This run uses the ASAP7 PDK with modified .lib files. The gates' delay, capacitance and power values were changed, so the results differ from those of the original ASAP7. The other PDK files (.lef, .gds, wire RC) are unchanged.

**src/rtl/fsm_seq_checker_sat_counter.sv**
```systemverilog
// sat_counter: up-counter that saturates at LIMIT.
//   clk, rst_n - clock and asynchronous active-low reset (count -> 0)
//   clear      - synchronous clear. Together with enable it loads 1, so the
//                first counted event can also restart the count.
//   enable     - count one step. The count holds once it reaches LIMIT.
//   count      - current value
//   sat        - high while count == LIMIT
module sat_counter #(
    parameter int               WIDTH = 4,
    parameter logic [WIDTH-1:0] LIMIT = '1
) (
    input  logic             clk,
    input  logic             rst_n,
    input  logic             clear,
    input  logic             enable,
    output logic [WIDTH-1:0] count,
    output logic             sat
);

    logic [WIDTH-1:0] count_q;
    logic [WIDTH-1:0] count_d;

    // Next count. Clear has priority. Clear with enable starts a fresh run
    // at 1. Otherwise the counter steps up until it sticks at LIMIT.
    always_comb begin
        count_d = count_q;
        if (clear) begin
            count_d = enable ? WIDTH'(1) : '0;
        end else if (enable && (count_q != LIMIT)) begin
            count_d = count_q + WIDTH'(1);
        end
    end

    // Count register.
    always_ff @(posedge clk or negedge rst_n) begin
        if (!rst_n) begin
            count_q <= '0;
        end else begin
            count_q <= count_d;
        end
    end

    assign count = count_q;
    assign sat   = (count_q == LIMIT);

endmodule

```
**config.mk**
```make
export PLATFORM = asap7
export DESIGN_NAME = sat_counter
export DESIGN_NICKNAME = d
export VERILOG_FILES = /design/src/rtl/fsm_seq_checker_sat_counter.sv
export SDC_FILE = /design/constraint.sdc
export NUM_CORES = 1
export LEC_CHECK = 0
export BUFFER_PORTS_ARGS = -buffer_cell BUFx2_ASAP7_75t_R
export CAP_MARGIN = 15
export CORE_AREA = 1.2 1.2 5.3 5.5
export CORNER = WC
export CTS_CLUSTER_SIZE = 20
export DETAILED_ROUTE_END_ITERATION = 8
export DIE_AREA = 0 0 6.5 6.7
export SETUP_SLACK_MARGIN = 5.0
export SYNTH_ARGS = -nofsm -noshare
export SYNTH_HDL_FRONTEND = slang
export SYNTH_SLANG_ARGS = --single-unit
export WC_NLDM_LIB_FILES = /design/modified/asap7sc7p5t_AO_RVT_SS_nldm_211120.lib /design/modified/asap7sc7p5t_INVBUF_RVT_SS_nldm_220122.lib /design/modified/asap7sc7p5t_OA_RVT_SS_nldm_211120.lib /design/modified/asap7sc7p5t_SIMPLE_RVT_SS_nldm_211120.lib /design/modified/asap7sc7p5t_SEQ_RVT_SS_nldm_220123.lib
```
**constraint.sdc**
```tcl
# times in ps, capacitances in fF
create_clock -name clk -period 340 [get_ports clk]
set_input_delay 17 -clock clk [delete_from_list [all_inputs] [get_ports clk]]
set_output_delay 17 -clock clk [all_outputs]
set_load 5 [all_outputs]
```
**asap7_excerpts/config.mk**
```make
# From asap7/config.mk (excerpt)
# A value set with ?= is a default, which the design's own settings replace.
export DONT_USE_CELLS          = *x1p*_ASAP7* *xp*_ASAP7*
export DONT_USE_CELLS          += SDF* ICG*
export MIN_ROUTING_LAYER       ?= M2
export MIN_CLK_ROUTING_LAYER   ?= M4
export MAX_ROUTING_LAYER       ?= M7
```
**asap7_excerpts/tech.lef**
```lef
# From asap7/lef/asap7_tech_1x_201209.lef (excerpt)
LAYER M1
  TYPE ROUTING ;
  DIRECTION VERTICAL ;
  PITCH 0.036 ;
  WIDTH 0.018 ;
END M1
LAYER M2
  TYPE ROUTING ;
  DIRECTION HORIZONTAL ;
  WIDTH 0.018 ;
  PITCH 0.045 0.036 ;
END M2
LAYER M3
  TYPE ROUTING ;
  DIRECTION VERTICAL ;
  PITCH 0.036 ;
  WIDTH 0.018 ;
END M3
LAYER M4
  TYPE ROUTING ;
  DIRECTION HORIZONTAL ;
  PITCH 0.048 ;
  WIDTH 0.024 ;
END M4
LAYER M5
  TYPE ROUTING ;
  DIRECTION VERTICAL ;
  PITCH 0.048 ;
  WIDTH 0.024 ;
END M5
LAYER M6
  TYPE ROUTING ;
  DIRECTION HORIZONTAL ;
  PITCH 0.064 ;
  WIDTH 0.032 ;
END M6
LAYER M7
  TYPE ROUTING ;
  DIRECTION VERTICAL ;
  PITCH 0.064 ;
  WIDTH 0.032 ;
  TYPE ROUTING ;
  DIRECTION VERTICAL ;
END M7
# From asap7/lef/asap7sc7p5t_28_R_1x_220121a.lef (excerpt)
SITE asap7sc7p5t
  CLASS CORE ;
  SIZE 0.054 BY 0.270 ;
END asap7sc7p5t
```
**asap7_excerpts/setRC.tcl**
```tcl
# From asap7/setRC.tcl (excerpt)
# Resistance in kohm and capacitance in fF, per um of wire. Final timing uses extracted values instead.
set_layer_rc -layer M2 -resistance 4.62311E-02 -capacitance 1.84542E-01
set_layer_rc -layer M3 -resistance 3.63251E-02 -capacitance 1.53955E-01
set_layer_rc -layer M4 -resistance 2.03083E-02 -capacitance 1.89434E-01
set_layer_rc -layer M5 -resistance 1.93005E-02 -capacitance 1.71593E-01
set_layer_rc -layer M6 -resistance 1.18619E-02 -capacitance 1.76146E-01
set_layer_rc -layer M7 -resistance 1.25311E-02 -capacitance 1.47030E-01
set_wire_rc -signal -resistance 3.23151E-02 -capacitance 1.73323E-01
set_wire_rc -clock -resistance 5.13971E-02 -capacitance 1.44549E-01
```
**asap7_excerpts/modified/cells.lib**
```liberty
/* Modified .lib (not the original ASAP7 values) */
/* An excerpt, not the whole library; the values are the modified ones that the flow read. It holds,
   for a selection of cell families, the type with the most instances after synthesis of run 1. It
   also covers part of the worst setup path after layout of run 1. Some of that path's arcs have
   their delay table, with only the index points near the path's slews and loads. Further tables are
   examples, with their first few index points only. Units and nominal conditions, the same in each
   file, are given once. Everything else is left out. */
/* /design/modified/asap7sc7p5t_AO_RVT_SS_nldm_211120.lib (modified) */
library (asap7sc7p5t_AO_RVT_SS_nldm_211120) {
  delay_model : table_lookup;
  capacitive_load_unit (1,ff);
  leakage_power_unit : "1pW";
  time_unit : "1ps";
  voltage_unit : "1V";
  nom_voltage : 0.63;
  lu_table_template (delay_template_7x7_x1) {
    variable_1 : input_net_transition;
    variable_2 : total_output_net_capacitance;
  }
  cell (AOI211x1_ASAP7_75t_R) {
    area : 0.17496;
    leakage_power () {
      value : 1002.1;
    }
    pin (Y) {
      direction : output;
      function : "(!A1 * !B * !C) + (!A2 * !B * !C)";
      timing () {
        related_pin : "A1";
        timing_sense : negative_unate;
        timing_type : combinational;
        cell_rise (delay_template_7x7_x1) {
          index_1 ("5, 10, 20");
          index_2 ("0.72, 1.44");
          values ( \
            "32.2096, 43.4556", \
            "34.4923, 45.7473", \
            "38.1203, 49.4457" \
          );
        }
      }
    }
    pin (A1) {
      direction : input;
      capacitance : 0.699873;
    }
    pin (A2) {
      direction : input;
      capacitance : 0.775433;
    }
    pin (B) {
      direction : input;
      capacitance : 0.754507;
    }
    pin (C) {
      direction : input;
      capacitance : 0.832056;
    }
  }
}
/* /design/modified/asap7sc7p5t_INVBUF_RVT_SS_nldm_220122.lib (modified) */
library (asap7sc7p5t_INVBUF_RVT_SS_nldm_211120) {
  lu_table_template (delay_template_7x7_x1) {
    variable_1 : input_net_transition;
    variable_2 : total_output_net_capacitance;
  }
  power_lut_template (power_template_7x7_x1) {
    variable_1 : input_transition_time;
    variable_2 : total_output_net_capacitance;
  }
  cell (BUFx3_ASAP7_75t_R) {
    area : 0.08748;
    pin (Y) {
      direction : output;
      function : "A";
      timing () {
        related_pin : "A";
        timing_sense : positive_unate;
        timing_type : combinational;
        cell_fall (delay_template_7x7_x1) {
          index_1 ("40, 80");
          index_2 ("1.44, 2.88, 5.76");
          values ( \
            "40.3727, 44.0396, 50.2258", \
            "51.921, 55.9395, 62.3965" \
          );
        }
      }
    }
    pin (A) {
      direction : input;
      capacitance : 0.693494;
    }
  }
  cell (BUFx6f_ASAP7_75t_R) {
    area : 0.1458;
    pin (Y) {
      direction : output;
      function : "A";
      timing () {
        related_pin : "A";
        timing_sense : positive_unate;
        timing_type : combinational;
        cell_rise (delay_template_7x7_x1) {
          index_1 ("10, 20");
          index_2 ("2.88, 5.76");
          values ( \
            "24.4546, 28.6536", \
            "28.4384, 32.5327" \
          );
        }
      }
    }
    pin (A) {
      direction : input;
      capacitance : 1.3207;
    }
  }
  cell (INVx1_ASAP7_75t_R) {
    area : 0.04374;
    leakage_power () {
      value : 346.507;
    }
    pin (Y) {
      direction : output;
      function : "!A";
      internal_power () {
        related_pin : "A";
        rise_power (power_template_7x7_x1) {
          index_1 ("5, 10");
          index_2 ("0.72, 1.44");
          values ( \
            "0.0565683, 0.0574415", \
            "0.0549512, 0.0561959" \
          );
        }
      }
    }
    pin (A) {
      direction : input;
      capacitance : 0.526677;
    }
  }
  cell (INVx2_ASAP7_75t_R) {
    area : 0.05832;
    pin (Y) {
      direction : output;
      function : "!A";
      timing () {
        related_pin : "A";
        timing_sense : negative_unate;
        timing_type : combinational;
        cell_rise (delay_template_7x7_x1) {
          index_1 ("20, 40, 80");
          index_2 ("1.44, 2.88, 5.76");
          values ( \
            "13.9971, 18.807, 27.8086", \
            "18.5307, 25.2616, 35.0796", \
            "24.4802, 33.8053, 47.6301" \
          );
        }
      }
    }
    pin (A) {
      direction : input;
      capacitance : 1.00952;
    }
  }
}
/* /design/modified/asap7sc7p5t_OA_RVT_SS_nldm_211120.lib (modified) */
library (asap7sc7p5t_OA_RVT_SS_nldm_211120) {
  lu_table_template (delay_template_7x7_x1) {
    variable_1 : input_net_transition;
    variable_2 : total_output_net_capacitance;
  }
  power_lut_template (power_template_7x7_x1) {
    variable_1 : input_transition_time;
    variable_2 : total_output_net_capacitance;
  }
  cell (OA211x2_ASAP7_75t_R) {
    area : 0.11664;
    leakage_power () {
      value : 1099.91;
    }
    pin (Y) {
      direction : output;
      function : "(A1 * B * C) + (A2 * B * C)";
      timing () {
        related_pin : "A1";
        timing_sense : positive_unate;
        timing_type : combinational;
        cell_rise (delay_template_7x7_x1) {
          index_1 ("5, 10, 20");
          index_2 ("1.44, 2.88");
          values ( \
            "41.239, 48.3507", \
            "42.7513, 49.8456", \
            "45.9791, 53.0941" \
          );
        }
      }
      internal_power () {
        related_pin : "C";
        when : "(!A1 * A2 * B)";
        rise_power (power_template_7x7_x1) {
          index_1 ("5, 10, 20");
          index_2 ("1.44, 2.88, 5.76");
          values ( \
            "0.0865224, 0.0887898, 0.0920136", \
            "0.0861156, 0.0883896, 0.0916434", \
            "0.0853992, 0.0878538, 0.091062" \
          );
        }
      }
    }
    pin (A1) {
      direction : input;
      capacitance : 0.50682;
    }
    pin (A2) {
      direction : input;
      capacitance : 0.539171;
    }
    pin (B) {
      direction : input;
      capacitance : 0.408735;
    }
    pin (C) {
      direction : input;
      capacitance : 0.420175;
    }
  }
}
/* /design/modified/asap7sc7p5t_SIMPLE_RVT_SS_nldm_211120.lib (modified) */
library (asap7sc7p5t_SIMPLE_RVT_SS_nldm_211120) {
  lu_table_template (delay_template_7x7_x1) {
    variable_1 : input_net_transition;
    variable_2 : total_output_net_capacitance;
  }
  cell (AND3x1_ASAP7_75t_R) {
    area : 0.08748;
    leakage_power () {
      value : 995.148;
    }
    pin (Y) {
      direction : output;
      function : "(A * B * C)";
      timing () {
        related_pin : "A";
        timing_sense : positive_unate;
        timing_type : combinational;
        cell_rise (delay_template_7x7_x1) {
          index_1 ("5, 10");
          index_2 ("0.72, 1.44");
          values ( \
            "53.0753, 62.7305", \
            "55.0787, 64.677" \
          );
        }
      }
    }
    pin (A) {
      direction : input;
      capacitance : 0.696808;
    }
    pin (B) {
      direction : input;
      capacitance : 0.649139;
    }
    pin (C) {
      direction : input;
      capacitance : 0.648136;
    }
  }
  cell (NAND3x1_ASAP7_75t_R) {
    area : 0.16038;
    leakage_power () {
      value : 864.958;
    }
    pin (Y) {
      direction : output;
      function : "(!A) + (!B) + (!C)";
      timing () {
        related_pin : "A";
        timing_sense : negative_unate;
        timing_type : combinational;
        cell_rise (delay_template_7x7_x1) {
          index_1 ("5, 10");
          index_2 ("0.72, 1.44, 2.88");
          values ( \
            "18.5579, 25.1733, 37.4208", \
            "20.4657, 26.9682, 39.5969" \
          );
        }
      }
    }
    pin (A) {
      direction : input;
      capacitance : 1.2053;
    }
    pin (B) {
      direction : input;
      capacitance : 1.17111;
    }
    pin (C) {
      direction : input;
      capacitance : 1.11928;
    }
  }
  cell (NOR2x1_ASAP7_75t_R) {
    area : 0.08748;
    leakage_power () {
      value : 987.347;
    }
    pin (Y) {
      direction : output;
      function : "(!A * !B)";
      timing () {
        related_pin : "A";
        timing_sense : negative_unate;
        timing_type : combinational;
        cell_rise (delay_template_7x7_x1) {
          index_1 ("5, 10");
          index_2 ("0.72, 1.44");
          values ( \
            "16.8731, 22.4997", \
            "18.8479, 24.5163" \
          );
        }
      }
    }
    pin (A) {
      direction : input;
      capacitance : 1.24107;
    }
    pin (B) {
      direction : input;
      capacitance : 1.26146;
    }
  }
  cell (OR4x2_ASAP7_75t_R) {
    area : 0.11664;
    leakage_power () {
      value : 1214.43;
    }
    pin (Y) {
      direction : output;
      function : "(A) + (B) + (C) + (D)";
      timing () {
        related_pin : "B";
        timing_sense : positive_unate;
        timing_type : combinational;
        cell_fall (delay_template_7x7_x1) {
          index_1 ("10, 20, 40, 80");
          index_2 ("1.44, 2.88, 5.76");
          values ( \
            "64.7965, 71.7698, 82.6111", \
            "66.541, 73.4886, 84.3502", \
            "70.254, 77.2224, 88.0603", \
            "78.3629, 85.3019, 96.0754" \
          );
        }
      }
    }
    pin (A) {
      direction : input;
      capacitance : 0.541357;
    }
    pin (B) {
      direction : input;
      capacitance : 0.497613;
    }
    pin (C) {
      direction : input;
      capacitance : 0.495288;
    }
    pin (D) {
      direction : input;
      capacitance : 0.512819;
    }
  }
  cell (TIEHIx1_ASAP7_75t_R) {
    area : 0.04374;
    leakage_power () {
      value : 0.767394;
    }
    pin (H) {
      direction : output;
      function : "1";
    }
  }
}
/* /design/modified/asap7sc7p5t_SEQ_RVT_SS_nldm_220123.lib (modified) */
library (asap7sc7p5t_SEQ_RVT_SS_nldm_220123) {
  lu_table_template (delay_template_7x7) {
    variable_1 : input_net_transition;
    variable_2 : total_output_net_capacitance;
  }
  power_lut_template (passive_power_template_7x1) {
    variable_1 : input_transition_time;
  }
  cell (DFFASRHQNx1_ASAP7_75t_R) {
    area : 0.37908;
    leakage_power () {
      value : 2602.85;
    }
    pin (QN) {
      direction : output;
      function : "IQN";
      timing () {
        related_pin : "CLK";
        timing_sense : non_unate;
        timing_type : rising_edge;
        cell_fall (delay_template_7x7) {
          index_1 ("5, 10, 20");
          index_2 ("0.72, 1.44");
          values ( \
            "119.714, 133.651", \
            "122.444, 136.412", \
            "127.96, 141.892" \
          );
        }
      }
    }
    pin (CLK) {
      direction : input;
      capacitance : 0.394924;
      internal_power () {
        when : "(!D * !RESETN * !SETN * !QN)";
        rise_power (passive_power_template_7x1) {
          index_1 ("5, 10");
          values ( \
            "0.176182, 0.174878" \
          );
        }
      }
    }
    pin (D) {
      direction : input;
      capacitance : 0.480308;
    }
    pin (RESETN) {
      direction : input;
      capacitance : 0.640663;
    }
    pin (SETN) {
      direction : input;
      capacitance : 0.934033;
    }
    ff (IQN,IQNN) {
      clear : "!SETN";
      clocked_on : "CLK";
      next_state : "!D";
      preset : "!RESETN";
    }
  }
}
```
The following results are with the modified .lib, not the original.
Yosys cells after proc, flatten, opt, wreduce, memory -nomap -nowiden:

Cells that the tools add are included.

* input port bits: 4
* output and inout bits: 5
* logic and storage cells: 9
* register bits after elaboration: 4

* multiplexer cells: 3
* add/sub/neg operators: 1
* reduce and logical (&&, ||, !) cells: 2
* equal/unequal tests: 2

Operator list (number)
* $mux W4: 2
* $add A4 B1 Y4 const B: 1
* $eq A4 B4 Y1 const B: 1
* $ne A4 B4 Y1 const B: 1
* $reduce_bool A2 Y1: 1
* $logic_and A1 B1 Y1: 1
* $mux W1: 1

Depth between registers and ports, before layout:

Gate-level depths: netlist of run 1.

* depth after elaboration: 4
* depth in mapped cells: 3
* gate-level depth less buffers: 3

Worst setup path before layout of run 1:

No wires, ideal clock.

* kind: reg-to-reg
* start point: register count_q[0], in the netlist count[0]
* end point: register count_q[2], in the netlist count[2]
* setup time: 53.6 ps
* data arrival time: 334.7 ps
* setup slack: -48.3 ps
* path buffers: 0
* period minus slack after synthesis: 388.3 ps
* cell stages (with the launch flop): 4
* data required time: 286.4 ps
* cell sequence: DFFASRHQNx1 > INVx4 > AND3x1 > OA211x2

* word-level cells in the longest chain between the ends: 3
* elaborated cells on any way between the ends: 6
* classes of those cells: add/sub (1); eq/ne (1); mux (2); reduce/logical (2)

Ends and longest elaborated chain
* from (decl): RTL line 20 `logic [WIDTH-1:0] count_q;`
* from (signal assigned): RTL line 39 `count_q <= count_d;`
* $add A4 B1 Y4 / $ne A4 B4 Y1 (equally long branches): RTL line 30, 29
* $mux W4 / $logic_and A1 B1 Y1 (equally long branches): RTL line 29 `end else if (enable && (count_q != LIMIT)) begin`
* $mux W4 / $reduce_bool A2 Y1 (equally long branches)

Several ways; a longest one is shown, not always the timed one. The select of a mux whose other input is x is not followed.
A chain may end at the register's enable or synchronous reset.

Worst setup path in the final report of run 1:

* start point: register count_q[0], in the netlist count[0]
* end point: output sat

* word-level cells in the longest chain between the ends: 1

Ends and longest elaborated chain
* $eq A4 B4 Y1: RTL line 44 `assign sat = (count_q == LIMIT);`
* to (decl): RTL line 17 `output logic sat`

Every way passes these cells.

Cells and area after synthesis of run 1, for the excerpt's cell types:

Instances and area
* DFFASRHQNx1: number 4, total area 1.516 µm²
* INVx1: number 4, total area 0.175 µm²
* OA211x2: number 2, total area 0.233 µm²
* INVx2: number 2, total area 0.117 µm²
* AOI211x1: number 1, total area 0.175 µm²
* NAND3x1: number 1, total area 0.160 µm²
* OR4x2: number 1, total area 0.117 µm²
* AND3x1: number 1, total area 0.087 µm²
* NOR2x1: number 1, total area 0.087 µm²
* TIEHIx1: number 1, total area 0.044 µm²
* other types (6): number 7, total area 0.714 µm²
* total: number 25, total area 3.426 µm²

Worst setup path after layout of run 1, arc by arc:

Extracted parasitics: loads include the wires, and delays are computed at the effective capacitance, not at the whole load.

* kind: reg-to-output
* launch clock arrival: 55.4 ps

Arc by arc
* DFFASRHQNx1: timing arc CLK -> QN, edge in and out rise -> fall, wire delay to the input 0.0 ps, input transition 14.9 ps, fanout 1, load 0.71 fF, cell delay 124.9 ps
* BUFx3: timing arc A -> Y, edge in and out fall -> fall, wire delay to the input 0.0 ps, input transition 50.7 ps, fanout 4, load 5.19 fF, cell delay 51.9 ps
* OR4x2: timing arc B -> Y, edge in and out fall -> fall, wire delay to the input 0.4 ps, input transition 29.0 ps, fanout 1, load 1.10 fF, cell delay 66.5 ps
* INVx2: timing arc A -> Y, edge in and out fall -> rise, wire delay to the input 0.1 ps, input transition 24.4 ps, fanout 1, load 1.35 fF, cell delay 14.6 ps
* BUFx6f: timing arc A -> Y, edge in and out rise -> rise, wire delay to the input 0.1 ps, input transition 16.0 ps, fanout 1, load 5.11 fF, cell delay 29.9 ps

* data arrival time: 344.1 ps
* data required time: 323.0 ps
* setup slack: -21.1 ps

The following results are with the modified .lib, not the original.
==> flow_summary.json, run 1 <==
{
  "outcome": "finished, violations left",
  "hpwl_um": 54.6,
  "io_pins": 9,
  "startpoint": "count[0]$_DFFE_PN0P_",
  "via_per_inst": 4.01,
  "setup_violations": 5,
  "synth_top_area_frac": 0.443,
  "synth.distinct_cells": 16,
  "max_slew.worst_pin.slew_ps": 76.3,
  "cts_buffers": 3,
  "grt_overflow": 0,
  "ir_worst_vdd_mv": 0.654,
  "max_freq_mhz": 2770,
  "clock-sinks": 4,
  "critPathLaunchType": "flip-flop",
  "r2r_slack_ps": -17,
  "coreArea_um2": 16.4,
  "n_antenna_cell": 0,
  "wl_um": 87,
  "drtIter0Drc": 4,
  "endpoint": "sat",
  "initial_core_util": 0.209,
  "fin_crit_ps": 361,
  "drive_above_1_share": 0.642,
  "cts_buffer_depth": 2,
  "critPathKind": "reg -> out",
  "routedWlPerCell_um": 1.05,
  "grt_first_pass_wirelength_um": 152,
  "cts.htree.levels": 1,
  "p_leak_nw": 48.8,
  "hold_viol": 0,
  "ant_nets": 0,
  "cts_tree": "built",
  "num-nets-final": 59,
  "setup_tns_ps": -70.4,
  "ff2ff_path_depth": 4,
  "wl_m4_um": 9,
  "relSlewSlack": 0.761,
  "worst_hold_slack_ps": 3.97,
  "grt_pass1_vias": 359,
  "cap_viol_max_count": 0,
  "avgSynthCellArea_um2": 0.137,
  "grt_max_degree": 6,
  "die_h_um": 6.70,
  "synth-seq-area-share": 0.443,
  "wl_m2_um": 30,
  "routed-wl-m3_um": 40,
  "power_density_nw_per_um2": 3660,
  "period_share": 1.06,
  "rsz0062_at_grt": "true",
  "yosysWarningCount": 1,
  "fin_ws_ps": -21.1,
  "synth_area_leader_cell": "DFFASRHQNx1",
  "hold_class": "in -> reg",
  "finalClockSkew_ps": 2.21,
  "cp.required_ps": 323,
  "clock_latency_ps": 55,
  "routabilityCongestion": 0.449,
  "cp.arrival_ps": 344,
  "drc": 0,
  "synth.area.top_cells": "DFFASRHQNx1 (44%), OA211x2 (6.8%), OA21x2 (6.0%)",
  "dp_cells": 70,
  "end_kind": "output port",
  "r2r-start": "count[2]$_DFFE_PN0P_",
  "post-route-util": 0.408,
  "io_buffers": 8,
  "die_area_um2": 43.6,
  "drt_pass1_iterations": 2,
  "postSynthCellCount": 25,
  "largest_reg_flops": 4,
  "grt_use_total": 0.0301,
  "die_w_um": 6.50,
  "final_max_slew_viol_count": 0,
  "path_max_fanout": 4,
  "layoutNonFillerInstCount": 83,
  "violations": "setup timing",
  "syn2layout_area_growth_pct": 95.3,
  "vias": 333,
  "ys_ff_latch": 4,
  "r2r_end": "count[0]$_DFFE_PN0P_",
  "netlist_area_um2": 3.43,
  "rows": 15,
  "cts_root_buffer": "BUFx2",
  "path_clk_slew_ps": 15
}
==> synth_stat cells <==
| master | number |
|---|---|
| INVx2 | 2 |
| NOR2x1 | 1 |
| OR4x2 | 1 |
| OA211x2 | 2 |
| DFFASRHQNx1 | 4 |
| INVx4 | 1 |
| AND3x1 | 1 |
| OR5x1 | 1 |
| OA21x2 | 2 |
| INVx1 | 4 |
| AOI21x1 | 1 |
| OR4x1 | 1 |
| NAND3x1 | 1 |
| OR3x1 | 1 |
| AOI211x1 | 1 |
| TIEHIx1 | 1 |
==> critical path: stages (launching register included) <==
cell and delay (ps):
DFFASRHQNx1 125, BUFx3 52, OR4x2 67, INVx2 15
BUFx6f 30
==> stage by stage <==
step / cell area (um2) / power [mW] / setup WS [ps]
final: 6.69 / 0.0245 / -21.1
after global routing: 6.69 / 0.0260 / -36.6
after CTS: 6.50 / 0.0239 / -20.1
after detailed placement: 5.34 / 0.0141 / -9.52
after global placement: 5.34 / 0.0141 / -9.76
after floorplan: 3.56 / 0.0115 / -45.8
==> final cells by class <==
type | instances | area, um2
inverter | 7 | 0.394
clock buffer | 3 | 0.219
tie | 4 | 0.175
multi-input combinational | 13 | 1.49
fill | 98 | 9.71
sequential | 4 | 1.52
timing repair buffer | 22 | 2.03
tap | 30 | 0.875
==> how the worst min path moves through the flow <==
stage          cells past startpoint  startpoint  slack (ps)                   end
3_3_place_gp                       1       rst_n          -1  count[0]$_DFFE_PN0P_
4_1_cts                            2      enable           3  count[0]$_DFFE_PN0P_
3_5_place_dp                       1       rst_n          -1  count[0]$_DFFE_PN0P_
6_report                           2      enable           4  count[0]$_DFFE_PN0P_
5_1_grt                            2      enable           2  count[0]$_DFFE_PN0P_
2_1_floorplan                      0       rst_n         -25  count[0]$_DFFE_PN0P_
==> placed cells by master (no fill, tap or decap), types with 2 or more instances in the layout <==
cell         count
BUFx2           16
BUFx6f           5
DFFASRHQNx1      4
TIEHIx1          4
BUFx3            4
INVx2            3
INVx1            3
OA211x2          2
OA21x2           2
==> timing repair <==
| action | in CTS | in global routing |
|---|---|---|
| gates resized for setup | 9 | 5 |
| setup endpoints to repair | 7 | 8 |
| cloned | 0 | 0 |
| hold endpoints to repair | 6 | 0 |
| pin swaps | 4 | 2 |
| hold buffers | 4 | 0 |
| setup buffers | 6 | 0 |
==> power by group <==
part / internal [mW] / switching [mW]
Combinational: 0.00360 / 0.00581
Clock: 0.00392 / 0.00407
Sequential: 0.00677 / 0.000274
Total: 0.0143 / 0.0102
==> kinds of logic (layout without fill, tap and decap cells) <==
family / count (synthesis) / after routing / share of synthesized area
AND/OR/NAND/NOR: 7 / 7 / 0.221
other: 1 / 4 / 0.0128
AO/OA/AOI/OAI: 6 / 6 / 0.213
flip-flops: 4 / 4 / 0.443
buffers and inverters: 7 / 32 / 0.111
==> metal layers <==
metal,GRT usage,up-vias,share of wire
M3,0.0549,16,0.46
M1,-,138,-
M2,0.0541,173,0.34
M6,0,0,0
M5,0.0319,0,0.080
M4,0.00970,6,0.10
M7,0,-,0
Note: power is estimated with default switching activity, not from simulation.
==> run 2, diff against run 1 <==
- CELL_PAD_IN_SITES_DETAIL_PLACEMENT: not set -> 1
- CELL_PAD_IN_SITES_GLOBAL_PLACEMENT: not set -> 2
- PLACE_DENSITY_LB_ADDON: not set -> 0.1
The following results are with the modified .lib, not the original.
==> run 2 against run 1 <==
Net effect: total power shrank 1.2%; worst setup slack lost 6.6 ps; critical path depth rose by 1; clock-buffer cell count unchanged; flip-flop and latch count did not move; first-iteration DRC count is 100% lower; hold slack gained 0.78 ps; combinational power down 3.6%; global-route usage about the same; the run still ends with setup timing unresolved.
==> flow_summary.json, run 2 (synthesis results as in run 1) <==
{
  "ant_nets": 0,
  "post-route-util": 0.420,
  "layout_commonest_cell": "BUFx2",
  "cts_tree": "built",
  "via_per_inst": 4.10,
  "dp_cells": 72,
  "multi_input_area_um2": 1.49,
  "cp.arrival_ps": 377,
  "finalClockSkew_ps": 2.58,
  "cap_viol_max_count": 0,
  "drive_above_1_share": 0.642,
  "drt_pass1_iterations": 1,
  "end_kind": "flip-flop",
  "wl_um": 88,
  "die_h_um": 6.70,
  "seq_area_um2": 1.52,
  "path_max_fanout": 4,
  "cp_slowest_stage_delay_ps": 129,
  "worst_hold_slack_ps": 4.75,
  "hold_viol": 0,
  "num-nets-final": 59,
  "io_buffers": 8,
  "outcome": "finished, violations left",
  "r2r-start": "count[2]$_DFFE_PN0P_",
  "path_clk_slew_ps": 15,
  "critPathKind": "reg -> reg",
  "clock_latency_ps": 56,
  "fin_crit_ps": 368,
  "fillers": 129,
  "p_leak_nw": 55.7,
  "clock-sinks": 4,
  "period_share": 1.08,
  "cts_buffer_depth": 2,
  "rows": 15,
  "rsz0062_at_grt": "true",
  "syn2layout_area_growth_pct": 101,
  "die_w_um": 6.50,
  "place_ws_ps": -4.50,
  "relSlewSlack": 0.829,
  "min-delay-start": "enable",
  "violations": "setup timing",
  "max_freq_mhz": 2720,
  "io_pins": 9,
  "timing.critical_path.cells": "BUFx3, BUFx6f, OR3x1, NAND3x1, OA21x2",
  "grt_use_total": 0.0303,
  "hold_class": "in -> reg",
  "power_mw": 0.0242,
  "startpoint": "count[2]$_DFFE_PN0P_",
  "power_density_nw_per_um2": 3520,
  "grt_first_pass_wirelength_um": 154,
  "n_antenna_cell": 0,
  "mostFrequentLayoutCells": "BUFx2 (12), BUFx6f (7), BUFx3 (6)",
  "fin_ws_ps": -27.7,
  "routabilityCongestion": 0.456,
  "max_slew.worst_pin.slew_ps": 54.8,
  "setup_violations": 5,
  "cpMaxStageDelayCell": "DFFASRHQNx1",
  "final_max_slew_viol_count": 0,
  "routedWlPerCell_um": 1.06,
  "grt_max_degree": 7,
  "grt_pass1_vias": 371,
  "layoutNonFillerInstCount": 83,
  "cts.htree.levels": 1,
  "initial_core_util": 0.209,
  "ir_worst_vdd_mv": 0.716,
  "largest_reg_flops": 4,
  "cp.required_ps": 349,
  "cts_root_buffer": "BUFx2",
  "critPathLaunchType": "flip-flop",
  "grt_overflow": 0,
  "drc": 0,
  "vias": 340,
  "coreArea_um2": 16.4,
  "drtIter0Drc": 0,
  "cts_buffers": 3,
  "hpwl_um": 65.3,
  "die_area_um2": 43.6
}
==> run 2: worst paths after layout <==
path	to	slack [ps]	cells after the start
setup / recovery	count[0]$_DFFE_PN0P_	-28	5
hold / removal	count[0]$_DFFE_PN0P_	5	2
setup reg to reg	count[0]$_DFFE_PN0P_	-28	5
hold reg to reg	count[3]$_DFFE_PN0P_	173	3
max in group asynchronous	count[0]$_DFFE_PN0P_	303	4
min in group asynchronous	count[1]$_DFFE_PN0P_	14	4
==> run 2: area by class of cell <==
cell class / count / share of cell area
multi-input combinational: 13 / 0.216
tap: 30 / 0.127
clock buffer: 3 / 0.0318
tie: 4 / 0.0254
timing repair buffer: 22 / 0.320
sequential: 4 / 0.220
inverter: 7 / 0.0593
==> run 2: worst max-delay path: cells and delay by family, from the launching register on <==
kind                   cells  cell delay, ps
AOI/OAI and AO/OA          1              40
buffers and inverters      2              79
and+or+nand+nor            2              72
DFF                        1             129
==> run 2: through the flow <==
stage	TNS (ps)	area, um2
after floorplan	-103	3.56
after global placement	-5.33	5.51
after detailed placement	-5.73	5.51
after CTS	-76.3	6.60
after global routing	-127	6.88
final	-71.1	6.88
==> run 2: report_power, final <==
group	total, mW	internal [mW]	switching [mW]	leakage (nW)
clock	0.00810	0.00392	0.00418	1.78
sequential	0.00698	0.00677	0.000206	5.41
combinational	0.00912	0.00342	0.00565	48.5
total	0.0242	0.0141	0.0100	55.7
==> run 2: what timing repair did <==
| item | 4_1_cts | 5_1_grt |
|---|---|---|
| resized for setup | 12 | 7 |
| pin swaps | 3 | 3 |
| hold endpoints to repair | 6 | 0 |
| setup buffers | 3 | 1 |
| hold buffers | 4 | 0 |
| endpoints found under the setup margin | 5 | 8 |
==> run 2: layer usage <==
metal  track usage  wire length [um]  up-vias  part of all wire
M2          0.0531                34      183              0.39
M6               0                 0        0                 0
M3          0.0541                38       13              0.43
M4          0.0136                 9        6              0.10
M5          0.0309                 5        0             0.057
M7               0                 0        -                 0
M1               -                 -      138                 -
